`src/rtl/riscv_hazard_ctrl.sv`:
```
`default_nettype none
// ============================================================================
// Module   : riscv_hazard_ctrl
// Purpose  : Central pipeline sequencer for the 5-stage RV core. It covers
//            only the hazards that forwarding cannot resolve:
//              - data-memory wait (freeze the pipe, bubble into MEM/WB)
//              - multi-cycle MUL/DIV sequencing (launch, hold, release)
//              - taken branch/jump (squash wrong-path IF/ID and ID/EX)
//              - load-use (one bubble into ID/EX)
//            It also counts stalled cycles with a saturating counter.
// Ports    : clk, rst_n            - clock, synchronous active-low reset
//            rs1/rs2_if2id_ff      - source registers of the ID instruction
//            rd_id2ex_ff           - destination register of the EX instr
//            mem_read_id2ex_ff     - EX instruction is a load
//            is_mdu_id2ex_ff       - EX instruction is MUL/DIV
//            branch_taken_ex       - EX redirects the PC
//            dmem_req_ex2mem_ff    - MEM instruction accesses data memory
//            dmem_ready            - data memory completes this cycle
//            mdu_done              - MDU result valid (pulse)
//            mdu_start             - launch MDU (pulse)
//            stall_*               - hold PC / pipeline registers
//            flush_*               - load a bubble into pipeline registers
//            stall_cnt             - saturating count of stall_pc cycles
// Revision : 1.0 - initial release
// ============================================================================
module riscv_hazard_ctrl #(
  parameter int RF_ADDR_WIDTH = 5,
  parameter int CNT_WIDTH     = 32
) (
  input  logic                     clk,
  input  logic                     rst_n,
  input  logic [RF_ADDR_WIDTH-1:0] rs1_if2id_ff,
  input  logic [RF_ADDR_WIDTH-1:0] rs2_if2id_ff,
  input  logic [RF_ADDR_WIDTH-1:0] rd_id2ex_ff,
  input  logic                     mem_read_id2ex_ff,
  input  logic                     is_mdu_id2ex_ff,
  input  logic                     branch_taken_ex,
  input  logic                     dmem_req_ex2mem_ff,
  input  logic                     dmem_ready,
  input  logic                     mdu_done,
  output logic                     mdu_start,
  output logic                     stall_pc,
  output logic                     stall_if2id,
  output logic                     stall_id2ex,
  output logic                     stall_ex2mem,
  output logic                     flush_if2id,
  output logic                     flush_id2ex,
  output logic                     flush_ex2mem,
  output logic                     flush_mem2wb,
  output logic [CNT_WIDTH-1:0]     stall_cnt
);

  typedef enum logic [1:0] {
    RUN      = 2'd0,
    MDU_BUSY = 2'd1
  } state_e;

  state_e               state_q, state_d;
  logic                 done_pending_q, done_pending_d;
  logic [CNT_WIDTH-1:0] stall_cnt_q;
  logic                 mem_stall;
  logic                 load_use;
  logic                 mdu_release;

  assign mem_stall   = dmem_req_ex2mem_ff & ~dmem_ready;
  assign load_use    = mem_read_id2ex_ff & (rd_id2ex_ff != '0) &
                       ((rd_id2ex_ff == rs1_if2id_ff) | (rd_id2ex_ff == rs2_if2id_ff));
  // A done that was swallowed by a memory freeze is remembered in done_pending
  assign mdu_release = mdu_done | done_pending_q;

  always_comb begin
    state_d        = state_q;
    done_pending_d = done_pending_q;
    mdu_start      = 1'b0;
    stall_pc       = 1'b0;
    stall_if2id    = 1'b0;
    stall_id2ex    = 1'b0;
    stall_ex2mem   = 1'b0;
    flush_if2id    = 1'b0;
    flush_id2ex    = 1'b0;
    flush_ex2mem   = 1'b0;
    flush_mem2wb   = 1'b0;

    if (!rst_n) begin
      // Bubble every stage while in reset so no stale instruction retires
      flush_if2id  = 1'b1;
      flush_id2ex  = 1'b1;
      flush_ex2mem = 1'b1;
      flush_mem2wb = 1'b1;
    end else if (mem_stall) begin
      // Freeze everything up to EX/MEM; MEM/WB gets a bubble each waiting cycle
      stall_pc     = 1'b1;
      stall_if2id  = 1'b1;
      stall_id2ex  = 1'b1;
      stall_ex2mem = 1'b1;
      flush_mem2wb = 1'b1;
      if ((state_q == MDU_BUSY) && mdu_done) begin
        done_pending_d = 1'b1;
      end
    end else if (state_q == MDU_BUSY) begin
      if (mdu_release) begin
        // EX/MEM captures the result, ID/EX advances
        done_pending_d = 1'b0;
        state_d        = RUN;
      end else begin
        stall_pc     = 1'b1;
        stall_if2id  = 1'b1;
        stall_id2ex  = 1'b1;
        flush_ex2mem = 1'b1;
      end
    end else if (is_mdu_id2ex_ff) begin
      // MDU launch takes precedence over branch/load-use in the same cycle
      mdu_start    = 1'b1;
      stall_pc     = 1'b1;
      stall_if2id  = 1'b1;
      stall_id2ex  = 1'b1;
      flush_ex2mem = 1'b1;
      state_d      = MDU_BUSY;
    end else if (branch_taken_ex) begin
      // ID holds a wrong-path instruction, so any load-use on it is moot
      flush_if2id = 1'b1;
      flush_id2ex = 1'b1;
    end else if (load_use) begin
      stall_pc    = 1'b1;
      stall_if2id = 1'b1;
      flush_id2ex = 1'b1;
    end
  end

  always_ff @(posedge clk) begin
    if (!rst_n) begin
      state_q        <= RUN;
      done_pending_q <= 1'b0;
      stall_cnt_q    <= '0;
    end else begin
      state_q        <= state_d;
      done_pending_q <= done_pending_d;
      if (stall_pc && (stall_cnt_q != {CNT_WIDTH{1'b1}})) begin
        stall_cnt_q <= stall_cnt_q + 1'b1;
      end
    end
  end

  assign stall_cnt = stall_cnt_q;

endmodule
`default_nettype wire
```
`config.mk`:
```
export PLATFORM = asap7
export DESIGN_NAME = riscv_hazard_ctrl
export DESIGN_NICKNAME = d
export VERILOG_FILES = /design/src/rtl/riscv_hazard_ctrl.sv
export SDC_FILE = /design/constraint.sdc
export NUM_CORES = 1
export LEC_CHECK = 0
export ABC_AREA = 0
export ABC_CLOCK_PERIOD_IN_PS = 320
export BUFFER_PORTS_ARGS = -buffer_cell BUFx2_ASAP7_75t_R
export CORE_UTILIZATION = 30
export CORNER = TC
export DETAILED_ROUTE_END_ITERATION = 8
export PLACE_DENSITY_LB_ADDON = 0.08
export REMOVE_ABC_BUFFERS = 1
export SYNTH_ARGS = -nofsm -noshare
export SYNTH_HDL_FRONTEND = slang
export SYNTH_SLANG_ARGS = --single-unit
```
`constraint.sdc`:
```
# times in ps, capacitances in fF
create_clock -name clk -period 320 [get_ports clk]
set_clock_uncertainty 10 [all_clocks]
set_input_delay 16 -clock clk [delete_from_list [all_inputs] [get_ports clk]]
set_output_delay 16 -clock clk [all_outputs]
set_load 5 [all_outputs]
```
### Word level (Yosys, flattened, before mapping)

Cells that the tools add are included.

| word-level totals | value |
|---|---|
| logic and storage cells | 61 |
| input port bits | 23 |
| memories kept | 0 |
| RAM bits | 0 |
| output and inout port bits | 41 |
| memory bits (read-only) | 0 |
| register bits | 35 |
| bits in latches | 0 |

| cells by class | value |
|---|---|
| shifts and indexed selects | 0 |
| eq/ne operators | 6 |
| $lt $le $gt $ge | 0 |
| divide/modulo/power cells | 0 |
| reduce and logical (&&, ||, !) cells | 8 |
| bitwise gates (word level) | 7 |
| add/sub/neg operators | 1 |
| mux-type cells | 36 |
| $mul | 0 |

Operator list:

| operator | count |
|---|---|
| 1-bit two-way mux | 33 |
| 32-bit by 1-bit adder with 32-bit output, second input constant | 1 |
| 32-bit inequality test, second input constant | 1 |
| 5-bit equality test | 2 |
| 2-bit two-way mux | 3 |
| 3-bit AND reduction | 2 |
| 2-bit nonzero test | 3 |
| 5-bit nonzero test | 1 |
| 1-bit bitwise AND | 3 |
| 2-bit by 1-bit equality test with 1-bit output, second input constant | 1 |
| 1-bit logical AND | 2 |
| 2-bit by 1-bit inequality test with 1-bit output, second input constant | 1 |
| 2-bit inequality test, second input constant | 1 |
| 1-bit inverter | 2 |
| 1-bit bitwise OR | 2 |

### Depth between registers and ports, before layout

Gate-level depths: netlist of run 1.

| logic depth | value |
|---|---|
| depth in word-level cells | 10 |
| depth in mapped cells | 8 |
| gate-level depth less buffers | 7 |

### Least setup slack after synthesis of run 1

Ideal clock, no wire load.

| timing path | value |
|---|---|
| kind | register to register |
| start | reg stall_cnt_q[1], in the netlist stall_cnt[1] |
| end | reg stall_cnt_q[21], in the netlist stall_cnt[21] |
| clock period less this slack | 333.4 ps |
| data required time | 289.8 ps |
| setup time | 20.2 ps |
| path buffers | 1 |
| setup slack | -13.4 ps |
| cell stages (with the launch flop) | 8 |
| data arrival time | 303.2 ps |
| cells stage by stage | DFFHQNx1 -> OR5x1 -> OR3x2 -> NOR2x1 -> BUFx6f -> AND5x2 -> AND3x4 -> OA211x2 |

| between the ends | value |
|---|---|
| longest elaborated chain between the ends | 2 |
| elaborated cells on any way between the ends | 3 |
| classes of those cells | 1 x add/sub; 1 x eq/ne; 1 x reduce/logical |

RTL lines:

| element | line | RTL |
|---|---|---|
| start: declaration | 60 | `logic [CNT_WIDTH-1:0] stall_cnt_q;` |
| start signal: assignment | 139 | `stall_cnt_q <= stall_cnt_q + 1'b1;` |
| branches (longest 2 deep; another with 32-bit by 1-bit adder with 32-bit output) | n/a |  |

Parallel ways; which one is timed is not known.
A chain may end at the register's enable or synchronous reset.

### Worst setup path in the final report of run 1

| timing path | value |
|---|---|
| start | reg stall_cnt_q[0], in the netlist stall_cnt[0] |
| end | reg stall_cnt_q[30], in the netlist stall_cnt[30] |

The elaborated chain is that of the path after synthesis.

==> impl_metrics.csv, run 1 <==
group,metric,value,unit
die,rows,37,
worst_hold_path,hold_depth,3,
setup_path,arrival,362,ps
power,powerDensity,6100,nW/µm²
layout,final_nets,388,
clock_tree,clock_latency,53,ps
power,peakVddDrop,1760,µV
route,via_per_inst,6.18,
placed_design,gp_congestion,0.534,
die,die_h,12.2,µm
route,dr.pass1.iters,2,
logic_synthesis,syn_avg_cell_area,0.121,µm²
clock_tree,cts_buffers,5,
timing,slew_violations,0,
setup_path,r2r_slack,0.4,ps
placed_design,dpl.hpwl,607,µm
timing,rsz0062_at_grt,"yes",
logic_synthesis,synth-seq-cells,34,
logic_synthesis,netlist.area_leader.share,31.5,%
route,ant_nets,0,
die,start_util,30.9,%
logic_synthesis,ys_seq_area_share,31.5,%
worst_hold_path,min_path_type,"primary input to flip-flop",
timing,whs,5.22,ps
logic_synthesis,ys.flop_type,"DFFHQNx1",
timing,max_freq,3130,MHz
global_routing,grt_overflow_total,0,
layout,area_delta_synth_final,35.5,%
setup_path,critPathKind,"flip-flop to flip-flop",
logic_synthesis,yosysWarnings,1,
setup_path,ff2ff_path_depth,6,
logic_synthesis,synthCells,260,
logic_synthesis,synth.area.top_cells,"DFFHQNx1 (31%), INVx1 (6.5%), AO21x1 (5.8%), OR4x1 (5.5%), AND3x1 (5.3%)",
clock_tree,cts-htree-levels,2,
timing,slew_headroom,77.9,%
route,wl_per_cell,1.79,µm
logic_synthesis,ys_types,29,
setup_path,required,363,ps
global_routing,grt_max_degree,26,
layout,n_antenna_cell,0,
worst_hold_path,hp-start,"dmem_req_ex2mem_ff",
logic_synthesis,synthesis.area,31.5,µm²
logic_synthesis,synthArstFlopShare,0,%
setup_path,crit_path_end_kind,"flip-flop",
timing,min_period_over_period,99.9,%
clock_tree,clock-root-buffer,"BUFx2",
layout,drive_gt1_share,45.4,%
route,drcViolationCount,0,
clock_tree,cts_tree,"done",
setup_path,start_kind,"flip-flop",
route,dr_total_vias,2719,
timing,hold_viol_final,0,
power,p_leak,43.1,nW
die,fp.coreArea,102,µm²
global_routing,grt_first_pass_wirelength,1260,µm
clock_tree,clock_sink_count,34,
setup_path,r2r_end,"stall_cnt[30]",
route,drtIter0Drc,47,
logic_synthesis,yosysTopAreaCell,"DFFHQNx1",
die,ios,64,
layout,fin_util,41.9,%
route,wirelength,789,µm
outcome,outcome,"finished clean",
setup_path,reg2reg_from,"stall_cnt[0]",
setup_path,cp_max_fo,5,
timing,setup_viol,0,
clock_tree,clockBufferDepth,2,
placed_design,io_buffers,63,
die,die_area,150,µm²
die,die_w,12.2,µm
clock_tree,clk_pin_slew,34,ps
worst_hold_path,min_to,"done_pending_q",
global_routing,grt_pass1_vias,2749,
layout,n_fill_cell,570,
timing,fin_crit,320,ps
timing,tightest_slew,70.8,ps
run,max_cap_violations,0,
global_routing,grt.total_usage,6.47,%
-- cells in the mapped netlist (4+ instances only) --
library cell  count
DFFHQNx1         34
XOR2x2           10
INVx1            47
OR5x1            10
AO31x2            4
NOR2x1            5
NAND2x1           9
AND3x1           19
OR3x1            13
AOI21x1           8
OAI21x1           6
OA211x2           9
AO21x1           21
BUFx2            12
AND2x2            6
OR4x1            17
OA21x2            6
-- worst max path at each step --
stage	start	end	slack, ps	cells after the start
global route	stall_cnt[0]	stall_cnt[30]	-6	6
floorplan	state_q[0]	stall_cnt[21]	-130	7
detailed placement	stall_cnt[21]	stall_cnt[3]	-2	7
CTS	stall_cnt[4]	stall_cnt[15]	-0.003	7
finish	stall_cnt[0]	stall_cnt[30]	0.4	6
global placement	stall_cnt[21]	stall_cnt[3]	1	7
-- critical path, cell delays in order (launching register included) --
cell      delay [ps]
DFFHQNx1          58
OR5x1             54
OR3x2             47
OR4x1             49
OR4x1             44
OR4x1             38
AND3x2            19
-- logic make-up after synthesis --
| kind of cell | Yosys count | synth area share, % |
|---|---|---|
| XOR/XNOR | 10 | 5.09 |
| flip-flops | 34 | 31.5 |
| buffers and inverters | 61 | 10.2 |
| AND/OR/NAND/NOR | 95 | 30.3 |
| AO/OA/AOI/OAI | 60 | 22.9 |
-- repair_timing --
action | 4_1_cts | 5_1_grt
resized for setup | 1 | 3
setup buffers | 3 | 3
pin swaps | 1 | 11
setup endpoints to repair | 5 | 15
hold buffers | 1 | 0
endpoints found under the hold margin | 1 | 0
-- metrics by stage --
| step | instance area, µm² | setup WS (ps) | instances | power, W | setup TNS (ps) |
|---|---|---|---|---|---|
| final | 42.7 | 0.365 | 440 | 0.000260 | 0 |
| after global routing | 42.7 | -6.45 | 440 | 0.000268 | -13.9 |
| after CTS | 42.3 | -0.00289 | 437 | 0.000261 | -0.00289 |
| after detailed placement | 41.0 | -2.21 | 425 | 0.000181 | -2.21 |
| after global placement | 41.0 | 1.15 | 425 | 0.000181 | 0 |
| after floorplan | 30.3 | -130 | 246 | 0.000162 | -3004 |
-- cell usage in the layout, fill, tap and decap left out, types with 4 or more instances in the layout --
cell type	Yosys	layout
OR3x1	13	13
OA21x2	6	6
OR5x1	10	10
OA211x2	9	9
NAND2x1	9	9
OAI21x1	6	6
NOR2x1	5	4
AOI21x1	8	8
BUFx3	0	42
OR4x1	17	17
INVx1	47	46
BUFx6f	2	8
DFFHQNx1	34	34
AND2x2	6	6
BUFx2	12	68
XOR2x2	10	10
AND3x1	19	19
AO31x2	4	4
AO21x1	21	21
-- area by class of cell --
type,count,area [µm²],area share (%)
Inverter,47,2.07,4.85
Multi-Input combinational cell,165,18.4,43.1
Timing Repair Buffer,112,9.36,21.9
Sequential cell,34,9.91,23.2
Clock buffer,8,0.758,1.78
Tap cell,74,2.16,5.06
-- flip-flops by register name, summed over array words and instances (netlist names) --
name / cells
stall_cnt: 32
state_q: 1
done_pending_q: 1
-- metal layers --
layer  wire length (µm)  GRT usage, %  up-vias
M1                    -             -     1127
M2                  320          14.3     1424
M3                  378          12.9      125
M4                   54          2.11       43
M5                   36          2.13        0
M6                    0             0        0
M7                    0             0        -
-- report_power, final --
part | internal, W | total, W | switching (W)
Clock | 0.0000377 | 0.0000821 | 0.0000445
Sequential | 0.000126 | 0.000127 | 0.000000684
Combinational | 0.0000241 | 0.0000512 | 0.0000271
(Power assumes the default switching activity.)
==> run 2: changes to the inputs <==
--- a/config.mk
+++ b/config.mk
@@ -5,7 +5,7 @@
 export SDC_FILE = /design/constraint.sdc
 export NUM_CORES = 1
 export LEC_CHECK = 0
-export ABC_AREA = 0
+export ABC_AREA = 1
 export ABC_CLOCK_PERIOD_IN_PS = 320
 export BUFFER_PORTS_ARGS = -buffer_cell BUFx2_ASAP7_75t_R
 export CORE_UTILIZATION = 30
==> run 2 against run 1 <==
  * Flip-flop and latch count unchanged
  * Fmax grew 3.3%
  * Wire length up 14%
  * Core utilization decreased by 2.5 points
  * Synthesized area is 26% higher
  * Via count increased by 9.9%
  * Highest routed layer unchanged
==> impl_metrics.csv, run 2 <==
group,metric,value,unit
timing,rsz0062_at_grt,"yes",
route,m2_length,391,µm
logic_synthesis,synthCells,355,
route,wl_per_cell,1.64,µm
layout,n_antenna_cell,0,
logic_synthesis,netlist.area_leader.share,25.0,%
run,max_cap_violations,0,
timing,slew_violations,0,
logic_synthesis,synthesis.area,39.7,µm²
logic_synthesis,ys_types,24,
logic_synthesis,synth-seq-cells,34,
logic_synthesis,ys_seq_area_share,25.0,%
global_routing,grt.total_usage,6.32,%
power,power,0.000285,W
timing,max_freq,3230,MHz
setup_path,start_kind,"flip-flop",
route,dr_total_vias,2989,
layout,n_fill_cell,737,
outcome,outcome,"finished clean",
layout,seqCellArea,9.91,µm²
clock_tree,cts_buffers,5,
power,peakVddDrop,2130,µV
logic_synthesis,yosysTopAreaCell,"DFFHQNx1",
layout,fin_util,39.4,%
global_routing,grt_max_degree,28,
placed_design,io_buffers,63,
power,p_leak,48.8,nW
route,via_per_inst,5.46,
layout,multi_input_comb_area,26.0,µm²
setup_path,path_delay_family,"simple AND/OR/NAND/NOR gates",
setup_path,path_cells,"NOR2x2 -> NAND2x2 -> NOR2x2 -> NAND2x2 -> NOR2x2 -> NAND2x2 -> BUFx6f -> BUFx3 -> NAND2x1 -> OA21x2 -> NOR2x1",
die,start_util,30.6,%
timing,fin_crit,309,ps
timing,tightest_slew,92.0,ps
layout,fin_cells,547,
global_routing,grt_first_pass_wirelength,1430,µm
route,maxUsedRoutingLayer,"M5",
clock_tree,cts_tree,"done",
layout,layout_common_cells,"NOR2x1 (64), BUFx2 (64), INVx1 (51)",
route,ant_nets,0,
power,powerDensity,5580,nW/µm²
logic_synthesis,synth_common_cells,"NOR2x1 (64), INVx1 (52), NAND2x1 (37), DFFHQNx1 (34), AOI21x1 (28)",
die,die_h,13.5,µm
layout,drive_gt1_share,37.4,%
setup_path,required,354,ps
die,ios,64,
worst_hold_path,min_path_type,"primary input to flip-flop",
route,drcViolationCount,0,
placed_design,gp_congestion,0.539,
setup_path,cp_max_fo,7,
die,fp.coreArea,130,µm²
setup_path,path_buf_inv,2,
setup_path,arrival,344,ps
logic_synthesis,syn_avg_cell_area,0.112,µm²
logic_synthesis,ys.flop_type,"DFFHQNx1",
placed_design,dpl.hpwl,710,µm
global_routing,grt_overflow_total,0,
layout,largest_register_ffs,32,
clock_tree,clk_pin_slew,22,ps
route,dr_wl_m4,57,µm
logic_synthesis,synthArstFlopShare,0,%
timing,setup_viol,0,
route,dr.pass1.iters,2,
route,route.m3.wl,423,µm
layout,final_nets,485,
timing,slew_headroom,71.3,%
timing,min_period_over_period,96.7,%
setup_path,crit_path_end_kind,"flip-flop",
timing,hold_viol_final,0,
clock_tree,clock-root-buffer,"BUFx4",
setup_path,slowest_stage,"DFFHQNx1",
clock_tree,cts-htree-levels,2,
route,drtIter0Drc,13,
die,rows,42,
setup_path,slowest_delay,65,ps
clock_tree,clock_sink_count,34,
clock_tree,clockBufferDepth,2,
clock_tree,clock_latency,56,ps
die,die_area,182,µm²
setup_path,critPathKind,"flip-flop to flip-flop",
global_routing,grt_pass1_vias,3021,
logic_synthesis,synth.area.top_cells,"DFFHQNx1 (25%), NOR2x1 (14%), AOI21x1 (8.2%), NAND2x1 (8.2%), OAI21x1 (7.6%)",
die,die_w,13.5,µm
placed_design,dpl.cell_count,523,
layout,area_delta_synth_final,28.8,%
route,wirelength,899,µm
logic_synthesis,yosysWarnings,1,
logic_synthesis,synth_most_common_cell,"NOR2x1",
-- run 2: changes by cell type after synthesis, sizes merged, moves of 9 or more --
cell	previous run	this run
OR4	17	0
AOI21	8	28
OAI21	6	26
NAND2	9	40
INV	47	56
OR3	14	5
OR5	10	0
NOR2	5	68
-- run 2: worst min-delay path, cell delays in order --
cell     delay [ps]
BUFx2            17
INVx1             8
NOR2x1           12
OA211x2          32
-- run 2: timing repair --
item | CTS | global route
endpoints found under the hold margin | 2 | 1
gates cloned | 1 | 0
hold buffers | 2 | 1
setup buffers | 1 | 11
endpoints found under the setup margin | 2 | 15
pin swaps | 1 | 3
resized for setup | 7 | 1
-- run 2: area by class of cell --
class / count / share of cell area [%]
clock buffer: 8 / 1.68
tap: 84 / 4.79
inverter: 56 / 4.99
multi-input combinational: 252 / 50.8
timing repair buffer: 113 / 18.3
sequential: 34 / 19.4
-- run 2: cell families after synthesis --
| group | count (synthesis) | share of synthesized area (%) |
|---|---|---|
| simple gates | 155 | 36.5 |
| compound gates | 79 | 21.7 |
| buf+inv | 69 | 9.56 |
| flops | 34 | 25.0 |
| xor+xnor | 18 | 7.28 |
-- run 2: worst paths after layout --
kind	from	endpoint	slack [ps]	cells after the start
hold reg to reg	stall_cnt[31]	stall_cnt[31]	52	1
hold / removal	dmem_req_ex2mem_ff	done_pending_q	4	4
setup reg to reg	stall_cnt[1]	stall_cnt[20]	11	11
setup / recovery	stall_cnt[1]	stall_cnt[20]	11	11
-- run 2: metrics by stage --
stage | setup WS [ps] | setup TNS (ps) | cell area, µm² | hold slack (ps)
floorplan | -59.9 | -1273 | 38.4 | 6.46
global placement | 7.67 | 0 | 48.7 | 53.1
detailed placement | 0.724 | 0 | 48.7 | 53.4
CTS | 1.38 | 0 | 50.0 | 0.660
global route | -4.19 | -16.9 | 51.1 | 3.20
finish | 10.5 | 0 | 51.1 | 4.32
-- run 2: where the power goes --
group / internal [W] / switching (W) / total [W]
Clock: 0.0000453 / 0.0000449 / 0.0000902
Combinational: 0.0000285 / 0.0000386 / 0.0000671
Sequential: 0.000127 / 0.00000130 / 0.000128
Total: 0.000201 / 0.0000848 / 0.000285
-- run 2: routing by layer --
| layer | track usage [%] | up-vias |
|---|---|---|
| M1 | - | 1327 |
| M2 | 14.0 | 1527 |
| M3 | 12.5 | 106 |
| M4 | 2.50 | 29 |
| M5 | 1.80 | 0 |
| M6 | 0 | 0 |
| M7 | 0 | - |
==> run 3: changes to the inputs <==
==> constraint.sdc (replaced) <==
# times in ps, capacitances in fF
create_clock -name clk -period 320 [get_ports clk]
set_clock_uncertainty 10 [all_clocks]
set_input_delay 64 -clock clk [delete_from_list [all_inputs] [get_ports clk]]
set_output_delay 64 -clock clk [all_outputs]
set_load 5 [all_outputs]
==> run 3 against run 2 <==
  * The run now ends with setup timing unresolved
  * Register-to-register slack improved by 4 ps
  * Power up 1.3%
  * Largest power group unchanged
  * Critical endpoint is now stall_if2id
  * Sequential share of layout area grew 0.28 points
==> impl_metrics.csv, run 3 (same netlist as run 2, synthesis figures left out) <==
group,metric,value,unit
worst_hold_path,hp-start,"dmem_ready",
clock_tree,clock-root-buffer,"BUFx4",
clock_tree,holdBufCountCts,0,
global_routing,grt_most_used_layer,"M2",
setup_path,reg2reg_from,"stall_cnt[5]",
route,wl_per_cell,1.67,µm
route,wirelength,904,µm
route,drtIter0Drc,18,
clock_tree,clockBufferDepth,2,
timing,setup_viol,2,
clock_tree,cts_tree,"done",
global_routing,grt_use_m4,2.63,%
placed_design,post-place-ws,3.82,ps
layout,layout_common_cells,"NOR2x1 (64), BUFx2 (61), INVx1 (51)",
power,power,0.000289,W
layout,n_antenna_cell,0,
die,rows,42,
outcome,outcome,"complete, but fails checks",
die,start_util,30.6,%
clock_tree,cts_buffers,5,
die,die_area,182,µm²
timing,setup_ws,-12.1,ps
timing,rsz0062_at_grt,"yes",
power,p_leak,47.5,nW
route,ant_nets,0,
route,via_per_inst,5.61,
placed_design,dpl_cell_area,49.0,µm²
route,drcViolationCount,0,
placed_design,dpl.cell_count,527,
placed_design,io_buffers,63,
placed_design,dpl.hpwl,742,µm
clock_tree,clock_sink_count,34,
timing,hold_viol_final,0,
layout,fin_cells,540,
die,die_h,13.5,µm
timing,fin_crit,332,ps
placed_design,gp_congestion,0.519,
layout,area_delta_synth_final,27.0,%
timing,min_period_over_period,104,%
layout,final_nets,478,
setup_path,ff2ff_path_depth,11,
die,die_w,13.5,µm
timing,tightest_slew,78.7,ps
route,dr.pass1.iters,2,
setup_path,r2r_end,"stall_cnt[9]",
power,peakVddDrop,1810,µV
global_routing,grt.total_usage,6.38,%
global_routing,grt_overflow_total,0,
clock_tree,clock_latency,56,ps
clock_tree,clk_pin_slew,22,ps
layout,layout.cells.most_common,"NOR2x1",
power,powerDensity,5740,nW/µm²
global_routing,grt_first_pass_wirelength,1460,µm
timing,slew_headroom,75.4,%
worst_hold_path,min_to,"done_pending_q",
setup_path,crit_path_end_kind,"primary output",
route,dr_total_vias,3027,
die,fp.coreArea,130,µm²
die,ios,64,
timing,max_freq,3010,MHz
layout,largest_register_ffs,32,
layout,final_area,50.4,µm²
clock_tree,cts-htree-levels,2,
outcome,violations,"setup timing",
layout,drive_gt1_share,36.4,%
global_routing,grt_max_degree,21,
timing,whs,44.0,ps
worst_hold_path,min_path_type,"primary input to flip-flop",
setup_path,cp_max_fo,3,
global_routing,grt_use_m3,12.4,%
timing,slew_violations,0,
setup_path,required,246,ps
worst_hold_path,hold_depth,3,
global_routing,use_m2,14.3,%
run,max_cap_violations,0,
setup_path,start_kind,"flip-flop",
setup_path,arrival,258,ps
setup_path,r2r_slack,14,ps
global_routing,grt_pass1_vias,3034,
setup_path,critPathKind,"flip-flop to primary output",
==> run 3: per-layer routing <==
metal  routed length (µm)  share of wire [%]  vias up
M4                     74                8.2       28
M1                      -                  -     1313
M6                      0                  0        0
M2                    384                 42     1561
M7                      0                  0        -
M5                     25                2.8        0
M3                    419                 46      125
==> run 3: worst max-delay path by stage <==
stage	from	endpoint	slack (ps)
finish	state_q[0]	stall_if2id	-12
global route	state_q[0]	stall_if2id	-24
CTS	state_q[0]	stall_if2id	-17
detailed placement	rd_id2ex_ff[4]	stall_cnt[22]	4
global placement	rd_id2ex_ff[4]	stall_cnt[22]	3
floorplan	rst_n	stall_cnt[25]	-83
==> run 3: power breakdown <==
| part | internal, W | switching [W] |
|---|---|---|
| registers | 0.000127 | 0.00000116 |
| logic | 0.0000273 | 0.0000385 |
| clock network | 0.0000500 | 0.0000452 |
==> run 3: timing repair <==
action	in CTS	in global routing
endpoints found under the setup margin	2	12
resized for setup	4	1
pin swaps	2	3
hold endpoints to repair	0	0
setup buffers	3	2
==> run 3: per-stage QoR <==
step	utilization [%]	setup TNS (ps)
global placement	37.7	0
detailed placement	37.7	0
global route	38.8	-49.2
CTS	38.7	-33.5
finish	38.8	-24.1
floorplan	-	-2412
==> run 3: critical path: stages, from the launching register on <==
cell	delay (ps)
DFFHQNx1	63
OR3x1	40
OAI21x1	12
AO21x2	28
INVx2	11
OAI21x1	14
BUFx3	31
==> run 3: cell type report <==
type                       instances  area, µm²
clock buffer                       8      0.904
inverter                          56       2.55
multi-input combinational        252       26.0
timing repair buffer             106       8.57
fill                             732       79.4
tap                               84       2.45
sequential                        34       9.91
